`src/rtl/z80bd_pkg.sv`:
```
`timescale 1ns/1ps
// z80bd_pkg: shared constants, FSM state type and small priority helpers for
// the z80bd CPLD (bus decoder / memory mapper / interrupt controller).
package z80bd_pkg;

  // Existing memory-mapper I/O ports.
  localparam logic [7:0] PORT_MAP0    = 8'h10;
  localparam logic [7:0] PORT_MAP1    = 8'h11;
  localparam logic [7:0] PORT_MAP2    = 8'h12;
  localparam logic [7:0] PORT_MAP3    = 8'h13;

  // Interrupt controller I/O ports.
  localparam logic [7:0] PORT_IC_MASK = 8'h14;
  localparam logic [7:0] PORT_IC_STAT = 8'h15;
  localparam logic [7:0] PORT_IC_VEC  = 8'h16;

  // Number of interrupt sources: 0 = frame timer, 1..3 = IRQ_IN[0..2].
  localparam int N_SRC = 4;

  // RETI is the two-byte opcode ED 4D.
  localparam logic [7:0] RETI_OP1 = 8'hED;
  localparam logic [7:0] RETI_OP2 = 8'h4D;

  typedef enum logic [1:0] {
    IDLE = 2'd0,
    REQ  = 2'd1,
    ACK  = 2'd2,
    GAP  = 2'd3
  } ic_state_e;

  // Index of the lowest set bit (lowest index = highest priority); 0 if none.
  function automatic logic [1:0] lowest_idx(input logic [N_SRC-1:0] v);
    lowest_idx = 2'd0;
    for (int i = N_SRC - 1; i >= 0; i--) begin
      if (v[i]) begin
        lowest_idx = 2'(i);
      end else begin
        lowest_idx = lowest_idx;
      end
    end
  endfunction

  // All sources at or below the priority of the highest-priority set bit.
  function automatic logic [N_SRC-1:0] at_or_below(input logic [N_SRC-1:0] v);
    logic seen;
    seen = 1'b0;
    for (int i = 0; i < N_SRC; i++) begin
      seen           = seen | v[i];
      at_or_below[i] = seen;
    end
  endfunction

  // Clear the lowest (highest-priority) set bit.
  function automatic logic [N_SRC-1:0] clear_lowest(input logic [N_SRC-1:0] v);
    clear_lowest = v & (v - 4'd1);
  endfunction

endpackage

```
`src/rtl/z80_int_ctrl_if.sv`:
```
`timescale 1ns/1ps
// z80_int_ctrl_if: Z80 bus strobes, address/data, IRQ inputs and INT output
// seen by the interrupt controller. master = CPU/board side, slave = controller.
interface z80_int_ctrl_if;
  logic       IORQ;
  logic       M1;
  logic       MREQ;
  logic       RD;
  logic       WR;
  logic [7:0] A;
  logic [7:0] D_IN;
  logic [7:0] D_OUT;
  logic       D_OE;
  logic [2:0] IRQ_IN;
  logic       INT_N;

  modport master (
    output IORQ, M1, MREQ, RD, WR, A, D_IN, IRQ_IN,
    input  D_OUT, D_OE, INT_N
  );

  modport slave (
    input  IORQ, M1, MREQ, RD, WR, A, D_IN, IRQ_IN,
    output D_OUT, D_OE, INT_N
  );
endinterface

```
`src/rtl/z80_bus_sync.sv`:
```
`timescale 1ns/1ps
// z80_bus_sync: 2-FF synchroniser for asynchronous bus signals plus a
// one-cycle falling-edge pulse derived from the synchronised value.
module z80_bus_sync #(
  parameter int W       = 1,
  parameter bit RST_VAL = 1'b1
) (
  input  logic         clk,
  input  logic         rst,
  input  logic [W-1:0] async_i,
  output logic [W-1:0] sync_o,
  output logic [W-1:0] fall_o
);
  logic [W-1:0] meta_d, meta_q;
  logic [W-1:0] sync_d, sync_q;
  logic [W-1:0] prev_d, prev_q;

  // Next values of the synchroniser chain and the edge-history stage.
  always_comb begin
    meta_d = async_i;
    sync_d = meta_q;
    prev_d = sync_q;
  end

  // Chain flops; reset to the idle level so no edge is seen out of reset.
  always_ff @(posedge clk) begin
    if (rst) begin
      meta_q <= {W{RST_VAL}};
      sync_q <= {W{RST_VAL}};
      prev_q <= {W{RST_VAL}};
    end else begin
      meta_q <= meta_d;
      sync_q <= sync_d;
      prev_q <= prev_d;
    end
  end

  assign sync_o = sync_q;
  assign fall_o = prev_q & ~sync_q;
endmodule

```
`src/rtl/z80_int_ctrl.sv`:
```
`timescale 1ns/1ps
// z80_int_ctrl: Z80 mode-2 interrupt controller. Four sources (frame timer +
// three level IRQs), lowest index wins, IM2 vector supplied during intack.
// Optional in-service nesting with RETI snooping: define Z80_INT_RETI_SNOOP_EN.
module z80_int_ctrl
  import z80bd_pkg::*;
#(
  parameter logic [7:0]  IC_MASK_PORT = PORT_IC_MASK,
  parameter logic [7:0]  IC_STAT_PORT = PORT_IC_STAT,
  parameter logic [7:0]  IC_VEC_PORT  = PORT_IC_VEC,
  parameter int unsigned TIMER_DIV    = 480000
) (
  input logic            CLK_24MHz,
  input logic            RST,
  z80_int_ctrl_if.slave  bus
);
  localparam logic [19:0] TMR_LAST = 20'(TIMER_DIV - 1);

  // Synchronised strobes: bit 0 IORQ, 1 M1, 2 MREQ, 3 RD, 4 WR.
  logic [4:0] stb_raw_s, stb_sync_s, stb_fall_s;
  logic [2:0] irq_sync_s, irq_fall_s;
  logic       iorq_s, m1_s, mreq_s, rd_s, wr_s;
  logic       io_wr_s, io_rd_s, intack_s;
  logic       io_wr_edge_s, intack_edge_s, ack_take_s, stat_clr_s, tmr_tick_s;
  logic [3:0] pend_s, active_s, blocked_s, in_service_s;
  logic [1:0] sel_s;
  logic       unused_s;

  logic [3:0]  mask_d, mask_q;
  logic        timer_en_d, timer_en_q;
  logic [4:0]  vec_base_d, vec_base_q;
  logic        tmr_pend_d, tmr_pend_q;
  logic [19:0] tmr_cnt_d, tmr_cnt_q;
  ic_state_e   state_d, state_q;
  logic [1:0]  ack_src_d, ack_src_q;
  logic        int_n_d, int_n_q;
  logic        d_oe_d, d_oe_q;
  logic [7:0]  d_out_d, d_out_q;

  assign stb_raw_s = {bus.WR, bus.RD, bus.MREQ, bus.M1, bus.IORQ};

  z80_bus_sync #(.W(5), .RST_VAL(1'b1)) u_stb_sync (
    .clk     (CLK_24MHz),
    .rst     (RST),
    .async_i (stb_raw_s),
    .sync_o  (stb_sync_s),
    .fall_o  (stb_fall_s)
  );

  z80_bus_sync #(.W(3), .RST_VAL(1'b0)) u_irq_sync (
    .clk     (CLK_24MHz),
    .rst     (RST),
    .async_i (bus.IRQ_IN),
    .sync_o  (irq_sync_s),
    .fall_o  (irq_fall_s)
  );

  assign iorq_s = stb_sync_s[0];
  assign m1_s   = stb_sync_s[1];
  assign mreq_s = stb_sync_s[2];
  assign rd_s   = stb_sync_s[3];
  assign wr_s   = stb_sync_s[4];

  // Decoded cycles; their start is the cycle in which one of the defining
  // strobes falls while the combination is true.
  assign io_wr_s       = !iorq_s && !wr_s && m1_s;
  assign io_rd_s       = !iorq_s && !rd_s && m1_s;
  assign intack_s      = !iorq_s && !m1_s;
  assign io_wr_edge_s  = io_wr_s && (stb_fall_s[0] || stb_fall_s[4]);
  assign intack_edge_s = intack_s && (stb_fall_s[0] || stb_fall_s[1]);

  assign pend_s     = {irq_sync_s, tmr_pend_q};
  assign active_s   = pend_s & mask_q & ~blocked_s;
  assign sel_s      = lowest_idx(active_s);
  assign ack_take_s = (state_q == REQ) && (active_s != 4'd0) && intack_edge_s;
  assign stat_clr_s = io_wr_edge_s && (bus.A == IC_STAT_PORT) && bus.D_IN[0];
  assign tmr_tick_s = timer_en_q && (tmr_cnt_q == TMR_LAST);

`ifdef Z80_INT_RETI_SNOOP_EN
  logic [3:0] isr_d, isr_q;
  logic       prefix_d, prefix_q;
  logic       fetch_s, fetch_edge_s;

  assign fetch_s      = !m1_s && !mreq_s && !rd_s;
  assign fetch_edge_s = fetch_s && (stb_fall_s[1] || stb_fall_s[2] || stb_fall_s[3]);
  assign in_service_s = isr_q;
  assign blocked_s    = at_or_below(isr_q);
  assign unused_s     = ^irq_fall_s;

  // RETI snooping (ED then 4D on consecutive fetches) and in-service tracking.
  always_comb begin
    isr_d    = isr_q;
    prefix_d = prefix_q;
    if (fetch_edge_s) begin
      prefix_d = (bus.D_IN == RETI_OP1);
      if (prefix_q && (bus.D_IN == RETI_OP2)) begin
        isr_d = clear_lowest(isr_q);
      end else begin
        isr_d = isr_q;
      end
    end else begin
      prefix_d = prefix_q;
    end
    if (ack_take_s) begin
      isr_d = isr_d | (4'b0001 << sel_s);
    end else begin
      isr_d = isr_d;
    end
  end

  // In-service and RETI-prefix state.
  always_ff @(posedge CLK_24MHz) begin
    if (RST) begin
      isr_q    <= 4'd0;
      prefix_q <= 1'b0;
    end else begin
      isr_q    <= isr_d;
      prefix_q <= prefix_d;
    end
  end
`else
  assign in_service_s = 4'd0;
  assign blocked_s    = 4'd0;
  assign unused_s     = ^{irq_fall_s, stb_fall_s[3:2], mreq_s};
`endif

  // Register writes from the CPU on the start of an I/O write cycle.
  always_comb begin
    mask_d     = mask_q;
    timer_en_d = timer_en_q;
    vec_base_d = vec_base_q;
    if (io_wr_edge_s && (bus.A == IC_MASK_PORT)) begin
      mask_d     = bus.D_IN[3:0];
      timer_en_d = bus.D_IN[7];
    end else if (io_wr_edge_s && (bus.A == IC_VEC_PORT)) begin
      vec_base_d = bus.D_IN[7:3];
    end else begin
      mask_d = mask_q;
    end
  end

  // Frame timer and its pending flag; a tick beats a same-cycle clear.
  always_comb begin
    if (!timer_en_q) begin
      tmr_cnt_d = 20'd0;
    end else if (tmr_tick_s) begin
      tmr_cnt_d = 20'd0;
    end else begin
      tmr_cnt_d = tmr_cnt_q + 20'd1;
    end
    tmr_pend_d = tmr_pend_q;
    if (stat_clr_s || (ack_take_s && (sel_s == 2'd0))) begin
      tmr_pend_d = 1'b0;
    end else begin
      tmr_pend_d = tmr_pend_q;
    end
    if (tmr_tick_s) begin
      tmr_pend_d = 1'b1;
    end else begin
      tmr_pend_d = tmr_pend_d;
    end
  end

  // Request/acknowledge sequencing.
  always_comb begin
    state_d   = state_q;
    ack_src_d = ack_src_q;
    case (state_q)
      IDLE: begin
        if (active_s != 4'd0) begin
          state_d = REQ;
        end else begin
          state_d = IDLE;
        end
      end
      REQ: begin
        if (active_s == 4'd0) begin
          state_d = IDLE;
        end else if (ack_take_s) begin
          state_d   = ACK;
          ack_src_d = sel_s;
        end else begin
          state_d = REQ;
        end
      end
      ACK: begin
        if (!intack_s) begin
          state_d = GAP;
        end else begin
          state_d = ACK;
        end
      end
      GAP:     state_d = IDLE;
      default: state_d = IDLE;
    endcase
  end

  // Next values of the registered bus outputs; intack outranks io reads.
  always_comb begin
    int_n_d = (state_d != REQ);
    d_oe_d  = 1'b0;
    d_out_d = 8'h00;
    if (state_d == ACK) begin
      d_oe_d  = 1'b1;
      d_out_d = {vec_base_q, ack_src_d, 1'b0};
    end else if (intack_s) begin
      if (state_q == IDLE) begin
        d_oe_d  = 1'b1;
        d_out_d = {vec_base_q, 2'b11, 1'b0};
      end else begin
        d_oe_d = 1'b0;
      end
    end else if (io_rd_s) begin
      case (bus.A)
        IC_MASK_PORT: begin
          d_oe_d  = 1'b1;
          d_out_d = {timer_en_q, 3'b000, mask_q};
        end
        IC_STAT_PORT: begin
          d_oe_d  = 1'b1;
          d_out_d = {in_service_s, pend_s};
        end
        IC_VEC_PORT: begin
          d_oe_d  = 1'b1;
          d_out_d = {vec_base_q, 3'b000};
        end
        default: begin
          d_oe_d  = 1'b0;
          d_out_d = 8'h00;
        end
      endcase
    end else begin
      d_oe_d = 1'b0;
    end
  end

  // All controller state, cleared by the synchronous reset.
  always_ff @(posedge CLK_24MHz) begin
    if (RST) begin
      mask_q     <= 4'd0;
      timer_en_q <= 1'b0;
      vec_base_q <= 5'd0;
      tmr_pend_q <= 1'b0;
      tmr_cnt_q  <= 20'd0;
      state_q    <= IDLE;
      ack_src_q  <= 2'd0;
      int_n_q    <= 1'b1;
      d_oe_q     <= 1'b0;
      d_out_q    <= 8'h00;
    end else begin
      mask_q     <= mask_d;
      timer_en_q <= timer_en_d;
      vec_base_q <= vec_base_d;
      tmr_pend_q <= tmr_pend_d;
      tmr_cnt_q  <= tmr_cnt_d;
      state_q    <= state_d;
      ack_src_q  <= ack_src_d;
      int_n_q    <= int_n_d;
      d_oe_q     <= d_oe_d;
      d_out_q    <= d_out_d;
    end
  end

  assign bus.INT_N = int_n_q;
  assign bus.D_OE  = d_oe_q;
  assign bus.D_OUT = d_out_q;
endmodule

```
`src/flat_wrapper.sv`:
```
// flat-port wrapper written by rule: the top's interface ports become plain ports
module z80_int_ctrl_flat import z80bd_pkg::*;
#(
  parameter logic [7:0]  IC_MASK_PORT = PORT_IC_MASK,
  parameter logic [7:0]  IC_STAT_PORT = PORT_IC_STAT,
  parameter logic [7:0]  IC_VEC_PORT  = PORT_IC_VEC,
  parameter int unsigned TIMER_DIV    = 480000
)
  (CLK_24MHz, RST, bus_IORQ, bus_M1, bus_MREQ, bus_RD, bus_WR, bus_A, bus_D_IN, bus_IRQ_IN, bus_D_OUT, bus_D_OE, bus_INT_N);
  z80_int_ctrl_if bus_i ();
  input logic CLK_24MHz;
  input logic RST;
  input wire logic [$bits(bus_i.IORQ)-1:0] bus_IORQ;
  input wire logic [$bits(bus_i.M1)-1:0] bus_M1;
  input wire logic [$bits(bus_i.MREQ)-1:0] bus_MREQ;
  input wire logic [$bits(bus_i.RD)-1:0] bus_RD;
  input wire logic [$bits(bus_i.WR)-1:0] bus_WR;
  input wire logic [$bits(bus_i.A)-1:0] bus_A;
  input wire logic [$bits(bus_i.D_IN)-1:0] bus_D_IN;
  input wire logic [$bits(bus_i.IRQ_IN)-1:0] bus_IRQ_IN;
  output wire logic [$bits(bus_i.D_OUT)-1:0] bus_D_OUT;
  output wire logic [$bits(bus_i.D_OE)-1:0] bus_D_OE;
  output wire logic [$bits(bus_i.INT_N)-1:0] bus_INT_N;
  assign bus_i.IORQ = bus_IORQ;
  assign bus_i.M1 = bus_M1;
  assign bus_i.MREQ = bus_MREQ;
  assign bus_i.RD = bus_RD;
  assign bus_i.WR = bus_WR;
  assign bus_i.A = bus_A;
  assign bus_i.D_IN = bus_D_IN;
  assign bus_i.IRQ_IN = bus_IRQ_IN;
  assign bus_D_OUT = bus_i.D_OUT;
  assign bus_D_OE = bus_i.D_OE;
  assign bus_INT_N = bus_i.INT_N;
  z80_int_ctrl #(.IC_MASK_PORT(IC_MASK_PORT), .IC_STAT_PORT(IC_STAT_PORT), .IC_VEC_PORT(IC_VEC_PORT), .TIMER_DIV(TIMER_DIV)) u_core (.CLK_24MHz(CLK_24MHz), .RST(RST), .bus(bus_i));
endmodule
```
`config.mk`:
```
export PLATFORM = ihp-sg13g2
export DESIGN_NAME = z80_int_ctrl_flat
export DESIGN_NICKNAME = d
export VERILOG_FILES = /design/src/rtl/z80bd_pkg.sv /design/src/rtl/z80_int_ctrl_if.sv /design/src/rtl/z80_bus_sync.sv /design/src/rtl/z80_int_ctrl.sv /design/src/flat_wrapper.sv
export SDC_FILE = /design/constraint.sdc
export NUM_CORES = 1
export LEC_CHECK = 0
export CAP_MARGIN = 25
export CORE_MARGIN = 20
export CORE_UTILIZATION = 54
export DETAILED_ROUTE_END_ITERATION = 10
export DONT_BUFFER_PORTS = 1
export PLACE_DENSITY = 0.83
export SYNTH_ARGS = -nofsm -noshare
export SYNTH_HDL_FRONTEND = slang
export SYNTH_HIERARCHICAL = 1
export SYNTH_SLANG_ARGS = --single-unit
```
`constraint.sdc`:
```
create_clock -name CLK_24MHz -period 1.6 [get_ports CLK_24MHz]
set_clock_uncertainty 0.15 [all_clocks]
set_input_delay 0.08 -clock CLK_24MHz [delete_from_list [all_inputs] [get_ports CLK_24MHz]]
set_output_delay 0.08 -clock CLK_24MHz [all_outputs]
set_load 0.01 [all_outputs]
```
Yosys cells after proc, flatten, opt, wreduce, memory -nomap -nowiden

Index checks and enable logic that the tools add are counted.

Logic and storage cells: 86
Bits in registers: 66

Equal/unequal tests: 9
Mux-type cells: 24
Add/sub/neg operators: 1
Reduce and logical (&&, ||, !) cells: 31
Bitwise operators: 5

Operator list:

| kind                  | count |
|---|---|
| $mux 8                | 4 |
| $eq 8x5->1 const B    | 3 |
| $pmux 8 s3            | 1 |
| $add 20x1->20 const B | 1 |
| $eq 20x19->1 const B  | 1 |
| $mux 2                | 9 |
| $logic_and 1x1->1     | 15 |
| $mux 1                | 9 |
| $pmux 2 s4            | 1 |
| $eq 2x2->1 const B    | 3 |
| $reduce_or 3->1       | 2 |
| $and 5x5->5           | 1 |
| $not 5->5             | 1 |
| $and 4x4->4           | 1 |
| $logic_not 1->1       | 4 |
| $logic_not 2->1       | 2 |
| $logic_not 4->1       | 1 |
| $reduce_bool 4->1     | 1 |
| $logic_or 1x1->1      | 3 |
| $eq 2x1->1 const B    | 1 |
| $ne 2x1->1 const B    | 1 |
| $not 1->1             | 2 |
| $reduce_and 2->1      | 1 |
| $reduce_bool 2->1     | 1 |
| $reduce_or 2->1       | 1 |

Longest topological paths before layout

Gate-level depths: netlist (run 1).

Depth in word-level cells: 10
Gate-level depth with buffers: 7

Cells and area by module

The synthesis (run 1) kept the hierarchy.

Modules (own cells, without submodules):

| module                           | seq. area each (um2) | times used | area an instance (um2) | cells an instance |
|---|---|---|---|---|
| z80_int_ctrl                     | 2204.5               | 1          | 4065.9                 | 229 |
| z80_bus_sync (u_core.u_stb_sync) | 734.8                | 1          | 956.2                  | 37 |
| z80_bus_sync (u_core.u_irq_sync) | 440.9                | 1          | 557.0                  | 22 |

Least setup slack after synthesis (run 1)

Ideal clock, no wire load.

Kind: register to register
From: reg u_core.tmr_cnt_q[1]
To: reg u_core.tmr_cnt_q[18]
Path buffers: 0
Data required time: 1330 ps
Slack: 283 ps
Data arrival time: 1047 ps
Setup time: 120 ps
Cell stages (with the launch flop): 6
Cells stage by stage: dfrbpq_1 -> nand4_1 -> nor3_2 -> nand4_1 -> xor2_1 -> nor2_2

Longest elaborated chain between the ends: 3
Elaborated cells between the ends (all ways): 4
Those cells by class: add/sub: 1; eq/ne: 1; reduce/logical: 2

RTL lines:

| what                                                  | RTL line            | RTL |
|---|---|---|
| from (decl)                                           | z80_int_ctrl.sv:33  | `logic [19:0] tmr_cnt_d, tmr_cnt_q;` |
| from (signal assigned)                                | z80_int_ctrl.sv:255 | `tmr_cnt_q <= tmr_cnt_d;` |
| branches (longest 3 deep; another with $add 20x1->20) | -                   |  |

Parallel ways; which one is timed is not known.
A chain may end at the register's enable or synchronous reset.

Worst setup path after layout (run 1)

From: in bus_A[6]
To: reg u_core.d_out_q[7], in the netlist u_core/bus.D_OUT[7]

Longest elaborated chain between the ends: 5
Elaborated cells between the ends (all ways): 7
Those cells by class: eq/ne: 3; mux: 4

RTL lines:

| what                 | RTL line            | RTL |
|---|---|---|
| from (decl)          | flat_wrapper.sv:18  | `input wire logic [$bits(bus_i.A)-1:0] bus_A;` |
| $eq 8x5->1           | z80_int_ctrl.sv:214 | `case (bus.A)` |
| $pmux 8 s3 (*)       | z80_int_ctrl.sv:214 |  |
| $mux 8 (*)           | z80_int_ctrl.sv:213 | `end else if (io_rd_s) begin` |
| $mux 8 (*)           | z80_int_ctrl.sv:206 | `end else if (intack_s) begin` |
| $mux 8 (*)           | z80_int_ctrl.sv:203 | `if (state_d == ACK) begin` |
| to (signal assigned) | z80_int_ctrl.sv:260 | `d_out_q <= d_out_d;` |
| to (decl)            | z80_int_ctrl.sv:38  | `logic [7:0] d_out_d, d_out_q;` |

Mark *: on every way between the ends. The rest lies on a longest branch, timed or not.

==> results of run 1 <==
-- flip-flops by register name, indices dropped and copies added (netlist names) --
| signal | count |
|---|---|
| u_core/state_q | 2 |
| u_core/bus.INT_N | 1 |
| u_core/u_stb_sync/meta_q | 4 |
| u_core/timer_en_q | 1 |
| u_core/mask_q | 4 |
| u_core/tmr_pend_q | 1 |
| u_core/bus.D_OE | 1 |
| u_core/u_irq_sync/sync_o | 3 |
| u_core/u_irq_sync/meta_q | 3 |
| u_core/u_stb_sync/sync_o | 4 |
| u_core/u_stb_sync/prev_q | 3 |
| u_core/ack_src_q | 2 |
| u_core/bus.D_OUT | 8 |
| u_core/tmr_cnt_q | 20 |
| u_core/vec_base_q | 5 |
-- layout make-up --
| cell class | instances | area (sq um) |
|---|---|---|
| sequential | 62 | 3040 |
| clock buffer | 17 | 392 |
| fill | 416 | 2850 |
| timing repair buffer | 38 | 468 |
| tie | 62 | 450 |
| inverter | 11 | 59.9 |
| clock inverter | 2 | 10.9 |
| multi-input combinational | 184 | 1900 |
-- worst min-delay path by stage --
| stage | from | endpoint | slack, ns | cells past startpoint |
|---|---|---|---|---|
| final | bus_IRQ_IN[0] | u_core/u_irq_sync/meta_q[0] | 0.06 | 2 |
| after global routing | bus_IRQ_IN[2] | u_core/u_irq_sync/meta_q[2] | 0.04 | 2 |
| after CTS | bus_IRQ_IN[2] | u_core/u_irq_sync/meta_q[2] | 0.04 | 2 |
| after detailed placement | RST | u_core/u_irq_sync/meta_q[2] | 0.0004 | 1 |
| after global placement | RST | u_core/u_irq_sync/meta_q[2] | 0.0005 | 1 |
| after floorplan | RST | u_core/u_irq_sync/meta_q[0] | -0.02 | 1 |
-- metrics by stage --
step	total power, mW	hold WS, ns
final	3.33	0.0623
after global routing	3.43	0.0388
after CTS	3.35	0.0427
after detailed placement	2.14	0.000433
after global placement	2.14	0.000545
after floorplan	2.15	-0.0172
-- power by group --
part / internal [mW] / switching [mW] / total, mW
registers: 2.08 / 0.00534 / 2.09
logic: 0.0406 / 0.0413 / 0.0820
clock network: 0.754 / 0.408 / 1.16
-- metal layers --
layer   vias up  share of wire  routed length (microns)
Metal5        -              0                        0
Metal4        0          0.038                      288
Metal3       62           0.42                     3180
Metal2      850           0.54                     4110
Metal1     1098              -                        -
-- placed cells by master (no fill, tap or decap), types with 8 or more instances in the layout --
master	count
nand2_1	13
nor2_1	25
tiehi	62
xor2_1	12
a21oi_1	11
dfrbpq_1	62
buf_1	16
nand2b_1	11
dlygate4sd3_1	21
inv_1	13
or2_1	10
nor2b_1	21
mux2_1	10
nand4_1	9
o21ai_1	9
and2_1	8
buf_8	16
-- what timing repair did --
action	in CTS	in global routing
endpoints found under the setup margin	0	3
hold buffers	21	0
hold endpoints to repair	44	0
resized for setup	0	2
==> impl_metrics.tcl, run 1 <==
set metrics [dict create \
    taps 0 \
    path_cells "dlygate4sd3_1 > nor4_2 > dlygate4sd3_1 > a221oi_1 > nor2_2 > a21o_1" \
    firstDrtPassIters 4 \
    grt_max_degree 43 \
    finalCritPeriodShare 0.936 \
    r2r-start "u_core/u_stb_sync/sync_o[0]" \
    cts_tree "done" \
    r2r_cells 6 \
    grt_use_metal4 0 \
    relSlewSlack 0.894 \
    wl_per_cell_microns 20.2 \
    globalRouteOverflowTotal 0 \
    path_buf_inv 2 \
    maxCapViolCount 0 \
    fin_setup_tns_ns 0 \
    synthCells 269 \
    clock.fmax_mhz 668 \
    globalplace.congestion 0.522 \
    vias_per_cell 5.35 \
    ys.warnings.count 6 \
    die_h_microns 137 \
    insertion_delay_ns 0.33 \
    dp_slack_ns 0.206 \
    cts_root_buf "buf_4" \
    min_period_ns 1.50 \
    dp.cells 328 \
    drv_fanout 1 \
    cpMaxStageDelayCell "dlygate4sd3_1" \
    r2r-end "u_core/bus.D_OUT[7]" \
    p_leak_nw 217 \
    rrSetupSlack_ns 0.11 \
    finish.utilization 0.689 \
    failed_checks "fanout limit" \
    cp.required_ns 1.66 \
    hold_viol 0 \
    status "finished, violations left" \
    cp.depth 6 \
    grt_usage 0.0570 \
    area_growth_pct 23.2 \
    core.rowCount 25 \
    grt_pass1_wl_microns 12100 \
    fin_ws_ns 0.103 \
    clk_pin_slew_ns 0.03 \
    cp-start-kind "input pin" \
    cp-end-kind "flip-flop" \
    syn_area_per_cell_sq_um 19.0 \
    cp-endpoint "u_core/bus.D_OUT[7]" \
    drc_errors 0 \
    nNetsFinal 402 \
    cp_max_fo 5 \
    fin_area_sq_um 6310 \
    antenna_found_initial 0 \
    vias 2010 \
    cts_buffers 17 \
    start_util 0.559 \
    rsz0062_at_grt "no" \
    setup-violations-final 0 \
    pin_count 36 \
    die_area_sq_um 18900 \
    worstSetupStartpoint "bus_A[6]" \
    metal3_usage 0.0861 \
    n_antenna_cell 0 \
    core_area_sq_um 9160 \
    placed_area_sq_um 5500 \
    worst-endpoint-arrival_ns 1.55 \
    path_common_cell "dlygate4sd3_1" \
    die_w_microns 137 \
    min_path_type "in -> reg" \
    metal2_usage 0.150 \
    htreeDepth 4 \
    dpl.hpwl_microns 5320 \
    critPathTopFamily "buffers and inverters" \
    final_cells 376 \
    final-max-slew-violation-count 0 \
    drtIter0Drc 188 \
    synth.cell_area_sq_um 5120 \
    peakVddDrop_uv 3860 \
    post-cts-setup-buffers 0 \
    max_stage_delay_ns 0.47 \
    drive_gt1_frac 0.0771 \
    ant_nets 0 \
    clock-sinks 62 \
    wirelength_microns 7580 \
    io_buffer_count 0 \
    cts.path.max_buffers 2 \
    max_slew.worst_pin.slew_ns 0.267 \
    path_class "in -> reg" \
    top_usage_layer "Metal2" \
    grt_pass1_vias 2030 \
    powerDensity_nw_per_um2 528 \
]
Note: power is estimated with default switching activity, not from simulation.
==> run 2, diff against run 1 <==
--- a/config.mk
+++ b/config.mk
@@ -7,10 +7,10 @@
 export LEC_CHECK = 0
 export CAP_MARGIN = 25
 export CORE_MARGIN = 20
-export CORE_UTILIZATION = 54
+export CORE_UTILIZATION = 45
 export DETAILED_ROUTE_END_ITERATION = 10
 export DONT_BUFFER_PORTS = 1
-export PLACE_DENSITY = 0.83
+export PLACE_DENSITY = 0.73
 export SYNTH_ARGS = -nofsm -noshare
 export SYNTH_HDL_FRONTEND = slang
 export SYNTH_HIERARCHICAL = 1
==> run 2 against run 1 <==
The flow still finishes with violations (fanout limit). First-iteration DRC count is 56% lower. Setup slack worse by 0.0084 ns. Sequential share of layout area about the same. Via count decreased by 1.7%. Critical path type unchanged. Critical endpoint unchanged.
==> impl_metrics.tcl, run 2 (same netlist as run 1, synthesis figures left out) <==
set metrics [dict create \
    p_sw_frac 0.136 \
    clock-sinks 62 \
    finalCritPeriodShare 0.941 \
    core.rowCount 27 \
    dp.cells 329 \
    insertion_delay_ns 0.33 \
    cts_root_buf "buf_4" \
    r2r_cells 6 \
    failed_checks "fanout limit" \
    core_area_sq_um 10800 \
    rrSetupSlack_ns 0.10 \
    fin_setup_tns_ns 0 \
    peakVddDrop_uv 8750 \
    min_path_type "in -> reg" \
    p_leak_nw 320 \
    drv_fanout 1 \
    max_slew.worst_pin.slew_ns 0.257 \
    worstHoldPathCells 2 \
    vias 1976 \
    comb_power_share 0.025 \
    whs_endpoint "u_core/u_irq_sync/meta_q[2]" \
    antenna_found_initial 0 \
    cp-start-kind "input pin" \
    largest_reg_flops 20 \
    wl_per_cell_microns 19.8 \
    placed_area_sq_um 5510 \
    relSlewSlack 0.897 \
    nFillCells 551 \
    die_h_microns 147 \
    die_area_sq_um 21500 \
    globalRouteOverflowTotal 0 \
    final_cells 377 \
    fin_area_sq_um 6320 \
    globalplace.congestion 0.502 \
    cts_tree "done" \
    grt_pass1_wl_microns 12200 \
    vias_per_cell 5.24 \
    worst-endpoint-arrival_ns 1.56 \
    firstDrtPassIters 4 \
    cp.required_ns 1.65 \
    r2r-start "u_core/u_stb_sync/sync_o[0]" \
    path_class "in -> reg" \
    drc_errors 0 \
    power.switching_mw 0.452 \
    grt_max_degree 43 \
    clk_pin_slew_ns 0.03 \
    cts_buffers 17 \
    htreeDepth 4 \
    setup-violations-final 0 \
    cts.path.max_buffers 2 \
    final_cell_mix "dfrbpq_1 (62), tiehi (62), nor2_1 (26)" \
    wirelength_microns 7460 \
    hold_viol 0 \
    start_util 0.473 \
    post-cts-setup-buffers 0 \
    clockPowerShare 0.348 \
    nNetsFinal 403 \
    largest_register "u_core/tmr_cnt_q" \
    status "finished, violations left" \
    drtIter0Drc 82 \
    grt_usage 0.0504 \
    cp_max_fo 5 \
    clock.fmax_mhz 664 \
    cp-end-kind "flip-flop" \
    io_buffer_count 0 \
    sequentialPowerShare 0.627 \
    maxCapViolCount 0 \
    ant_nets 0 \
    rsz0062_at_grt "no" \
    min_period_ns 1.51 \
    worstHoldStart "bus_IRQ_IN[2]" \
    drive_gt1_frac 0.0743 \
    die_w_microns 147 \
    powerDensity_nw_per_um2 527 \
    grt_pass1_vias 2018 \
    r2r-end "u_core/bus.D_OUT[7]" \
    taps 0 \
    power.internal_mw 2.88 \
    area_growth_pct 23.3 \
    pin_count 36 \
    dpl.hpwl_microns 5340 \
    final-max-slew-violation-count 0 \
    n_antenna_cell 0 \
]
-- run 2: cell types whose count changed in the layout (fill, tap and decap cells not counted), sizes merged --
| cell | delta |
|---|---|
| buf | +1 |
-- run 2: power groups by stage --
stage / clock (mW) / combinational, mW / sequential, mW
final: 1.16 / 0.0818 / 2.09
after detailed placement: 0 / 0.0342 / 2.11
after global placement: 0 / 0.0337 / 2.11
after floorplan: 0 / 0.0403 / 2.11
after global routing: 1.25 / 0.0921 / 2.09
after CTS: 1.19 / 0.0756 / 2.09
-- run 2: cell type report --
type,count,area (sq um),share of cell area
Multi-Input combinational cell,184,1890,0.300
Tie cell,62,450,0.0712
Timing Repair Buffer,39,475,0.0752
Clock buffer,17,392,0.0620
Sequential cell,62,3040,0.481
Clock inverter,2,10.9,0.00172
Inverter,11,59.9,0.00948
-- run 2: what timing repair did --
action                                 in CTS  in global routing
hold buffers                               21                  0
setup endpoints to repair                   0                  5
endpoints found under the hold margin      44                  0
gates resized for setup                     0                  1
-- run 2: critical path, cell delays in order --
cell	delay, ns
dlygate4sd3_1	0.37
nor4_2	0.23
dlygate4sd3_1	0.47
a221oi_1	0.13
nor2_2	0.14
a21o_1	0.14
-- run 2: worst max-delay path by stage --
stage | end | from | cells after the start
after floorplan | u_core/tmr_cnt_q[18] | u_core/tmr_cnt_q[1] | 5
after global placement | u_core/tmr_cnt_q[11] | u_core/tmr_cnt_q[1] | 7
after detailed placement | u_core/tmr_cnt_q[10] | u_core/tmr_cnt_q[6] | 6
after CTS | u_core/bus.D_OUT[7] | bus_A[6] | 6
after global routing | u_core/bus.D_OUT[7] | u_core/u_stb_sync/sync_o[0] | 6
final | u_core/bus.D_OUT[7] | bus_A[6] | 6
-- run 2: layer usage --
layer / global-route usage / wire length (microns) / up-vias / share of wire
Metal2: 0.126 / 3960 / 858 / 0.53
Metal3: 0.0808 / 3400 / 17 / 0.46
Metal5: 0 / 0 / - / 0
Metal1: - / - / 1101 / -
Metal4: 0 / 94 / 0 / 0.013
-- run 2: through the flow --
step / hold slack, ns / power, mW / util / worst slack, ns
after floorplan: -0.0172 / 2.15 / - / 0.283
after global routing: 0.0343 / 3.44 / 0.584 / 0.0319
after detailed placement: 0.00482 / 2.14 / 0.509 / 0.231
after global placement: 0.00583 / 2.14 / 0.509 / 0.273
final: 0.0615 / 3.33 / 0.584 / 0.0941
after CTS: 0.0476 / 3.36 / 0.578 / 0.0159
==> run 3, diff against run 2 <==
==> constraint.sdc (replaced) <==
create_clock -name CLK_24MHz -period 1.65 [get_ports CLK_24MHz]
set_clock_uncertainty 0.15 [all_clocks]
set_input_delay 0.0825 -clock CLK_24MHz [delete_from_list [all_inputs] [get_ports CLK_24MHz]]
set_output_delay 0.0825 -clock CLK_24MHz [all_outputs]
set_load 0.01 [all_outputs]
==> run 3 against run 2 <==
The run still ends with fanout limit unresolved. Critical path depth stayed put. Total power is 2.8% lower. Global-route usage is 0.11 points lower. Setup slack better by 0.044 ns. Hold slack worse by 0.0011 ns. Via count is 0.25% lower. Sequential power is 3% lower. Sequential share of layout area is 0.14 points higher. Count of clock-buffer cells in the layout stayed put. Cell count is 0.27% lower. Design area is 0.29% lower. Clock power hardly changed.
==> impl_metrics.tcl, run 3 (same netlist as run 1, synthesis figures left out) <==
set metrics [dict create \
    worst-endpoint-arrival_ns 1.57 \
    comb_power_share 0.024 \
    power.internal_mw 2.79 \
    worstHoldStart "bus_IRQ_IN[2]" \
    final_cell_mix "dfrbpq_1 (62), tiehi (62), nor2_1 (26)" \
    min_path_type "in -> reg" \
    peakVddDrop_uv 4290 \
    cts.path.max_buffers 2 \
    p_sw_frac 0.138 \
    fin_setup_tns_ns 0 \
    cpMaxStageDelayCell "dlygate4sd3_1" \
    die_h_microns 147 \
    post-cts-setup-buffers 0 \
    maxCapViolCount 0 \
    sequentialPowerShare 0.625 \
    nNetsFinal 402 \
    core_area_sq_um 10800 \
    min_period_ns 1.51 \
    cts_buffers 17 \
    powerDensity_nw_per_um2 514 \
    path_buf_inv 2 \
    rsz0062_at_grt "no" \
    ant_nets 0 \
    grt_usage 0.0493 \
    fin_area_sq_um 6300 \
    r2r-start "u_core/tmr_cnt_q[0]" \
    drc_errors 0 \
    p_leak_nw 318 \
    largest_register "u_core/tmr_cnt_q" \
    io_buffer_count 0 \
    r2r_cells 5 \
    htreeDepth 4 \
    clk_pin_slew_ns 0.03 \
    die_area_sq_um 21500 \
    vias 1971 \
    drive_gt1_frac 0.0718 \
    path_common_cell "dlygate4sd3_1" \
    rrSetupSlack_ns 0.22 \
    vias_per_cell 5.24 \
    antenna_found_initial 0 \
    hold_viol 0 \
    taps 0 \
    grt_pass1_wl_microns 11800 \
    max_stage_delay_ns 0.48 \
    relSlewSlack 0.892 \
    grt_max_degree 43 \
    pin_count 36 \
    clock-sinks 62 \
    power.switching_mw 0.446 \
    status "finished, violations left" \
    max_slew.worst_pin.slew_ns 0.271 \
    clockPowerShare 0.350 \
    grt_pass1_vias 1974 \
    largest_reg_flops 20 \
    drv_fanout 1 \
    setup-violations-final 0 \
    power_mw 3.24 \
    cp-start-kind "input pin" \
    drtIter0Drc 65 \
    fin_hold_ws_ns 0.0605 \
    cts_root_buf "buf_4" \
    firstDrtPassIters 4 \
    r2r-end "u_core/tmr_cnt_q[18]" \
    globalplace.congestion 0.502 \
    cp-end-kind "flip-flop" \
    path_class "in -> reg" \
    finalCritPeriodShare 0.916 \
    whs_endpoint "u_core/u_irq_sync/meta_q[2]" \
    placed_area_sq_um 5510 \
    n_antenna_cell 0 \
    start_util 0.473 \
    insertion_delay_ns 0.33 \
    cp.required_ns 1.71 \
    worstHoldPathCells 2 \
    critPathTopFamily "buffers and inverters" \
    path_cells "dlygate4sd3_1 > nor4_2 > dlygate4sd3_1 > a221oi_1 > nor2_2 > a21o_1" \
    wirelength_microns 7480 \
    die_w_microns 147 \
    wl_per_cell_microns 19.9 \
    globalRouteOverflowTotal 0 \
    dpl.hpwl_microns 5240 \
    area_growth_pct 22.9 \
    failed_checks "fanout limit" \
    core.rowCount 27 \
    final-max-slew-violation-count 0 \
    cp_max_fo 5 \
    clock.fmax_mhz 661 \
    cts_tree "done" \
]
run 3: repair_timing:
action,4_1_cts,5_1_grt
endpoints found under the hold margin,45,0
setup endpoints to repair,0,1
hold buffers,20,0
resized for setup,0,1
run 3: metrics by stage:
step / worst slack, ns / std cells / utilization
final: 0.138 / 376 / 0.582
after floorplan: 0.333 / 328 / -
after global placement: 0.297 / 329 / 0.509
after CTS: 0.0714 / 368 / 0.576
after global routing: 0.0926 / 376 / 0.582
after detailed placement: 0.258 / 329 / 0.509
run 3: routing by layer:
metal / track usage / vias up / routed length, microns
Metal5: 0 / - / 0
Metal4: 0 / 0 / 103
Metal2: 0.123 / 845 / 3980
Metal3: 0.0794 / 31 / 3400
Metal1: - / 1095 / -
run 3: how the worst max path moves through the flow:
stage	start	endpoint	slack, ns	cells past startpoint
6_report	bus_A[6]	u_core/bus.D_OUT[7]	0.14	6
3_5_place_dp	u_core/tmr_cnt_q[1]	u_core/tmr_cnt_q[15]	0.26	5
5_1_grt	bus_A[6]	u_core/bus.D_OUT[7]	0.09	6
3_3_place_gp	u_core/tmr_cnt_q[1]	u_core/tmr_cnt_q[18]	0.30	5
4_1_cts	bus_A[6]	u_core/bus.D_OUT[7]	0.07	6
2_1_floorplan	u_core/tmr_cnt_q[1]	u_core/tmr_cnt_q[18]	0.33	5
run 3: final cells by class:
| type | instances | area (sq um) |
|---|---|---|
| fillers | 560 | 4530 |
| repair buffers | 38 | 457 |
| multi-input cells | 184 | 1890 |
| tie cells | 62 | 450 |
| flip-flops and latches | 62 | 3040 |
| inverters | 11 | 59.9 |
| clock inverters | 2 | 10.9 |
| clock buffers | 17 | 392 |
run 3: power groups by stage:
stage	logic [mW]	clock network [mW]	registers, mW
final	0.0787	1.13	2.03
after global routing	0.0878	1.22	2.03
after CTS	0.0733	1.17	2.03
after detailed placement	0.0332	0	2.04
after global placement	0.0327	0	2.04
after floorplan	0.0391	0	2.04
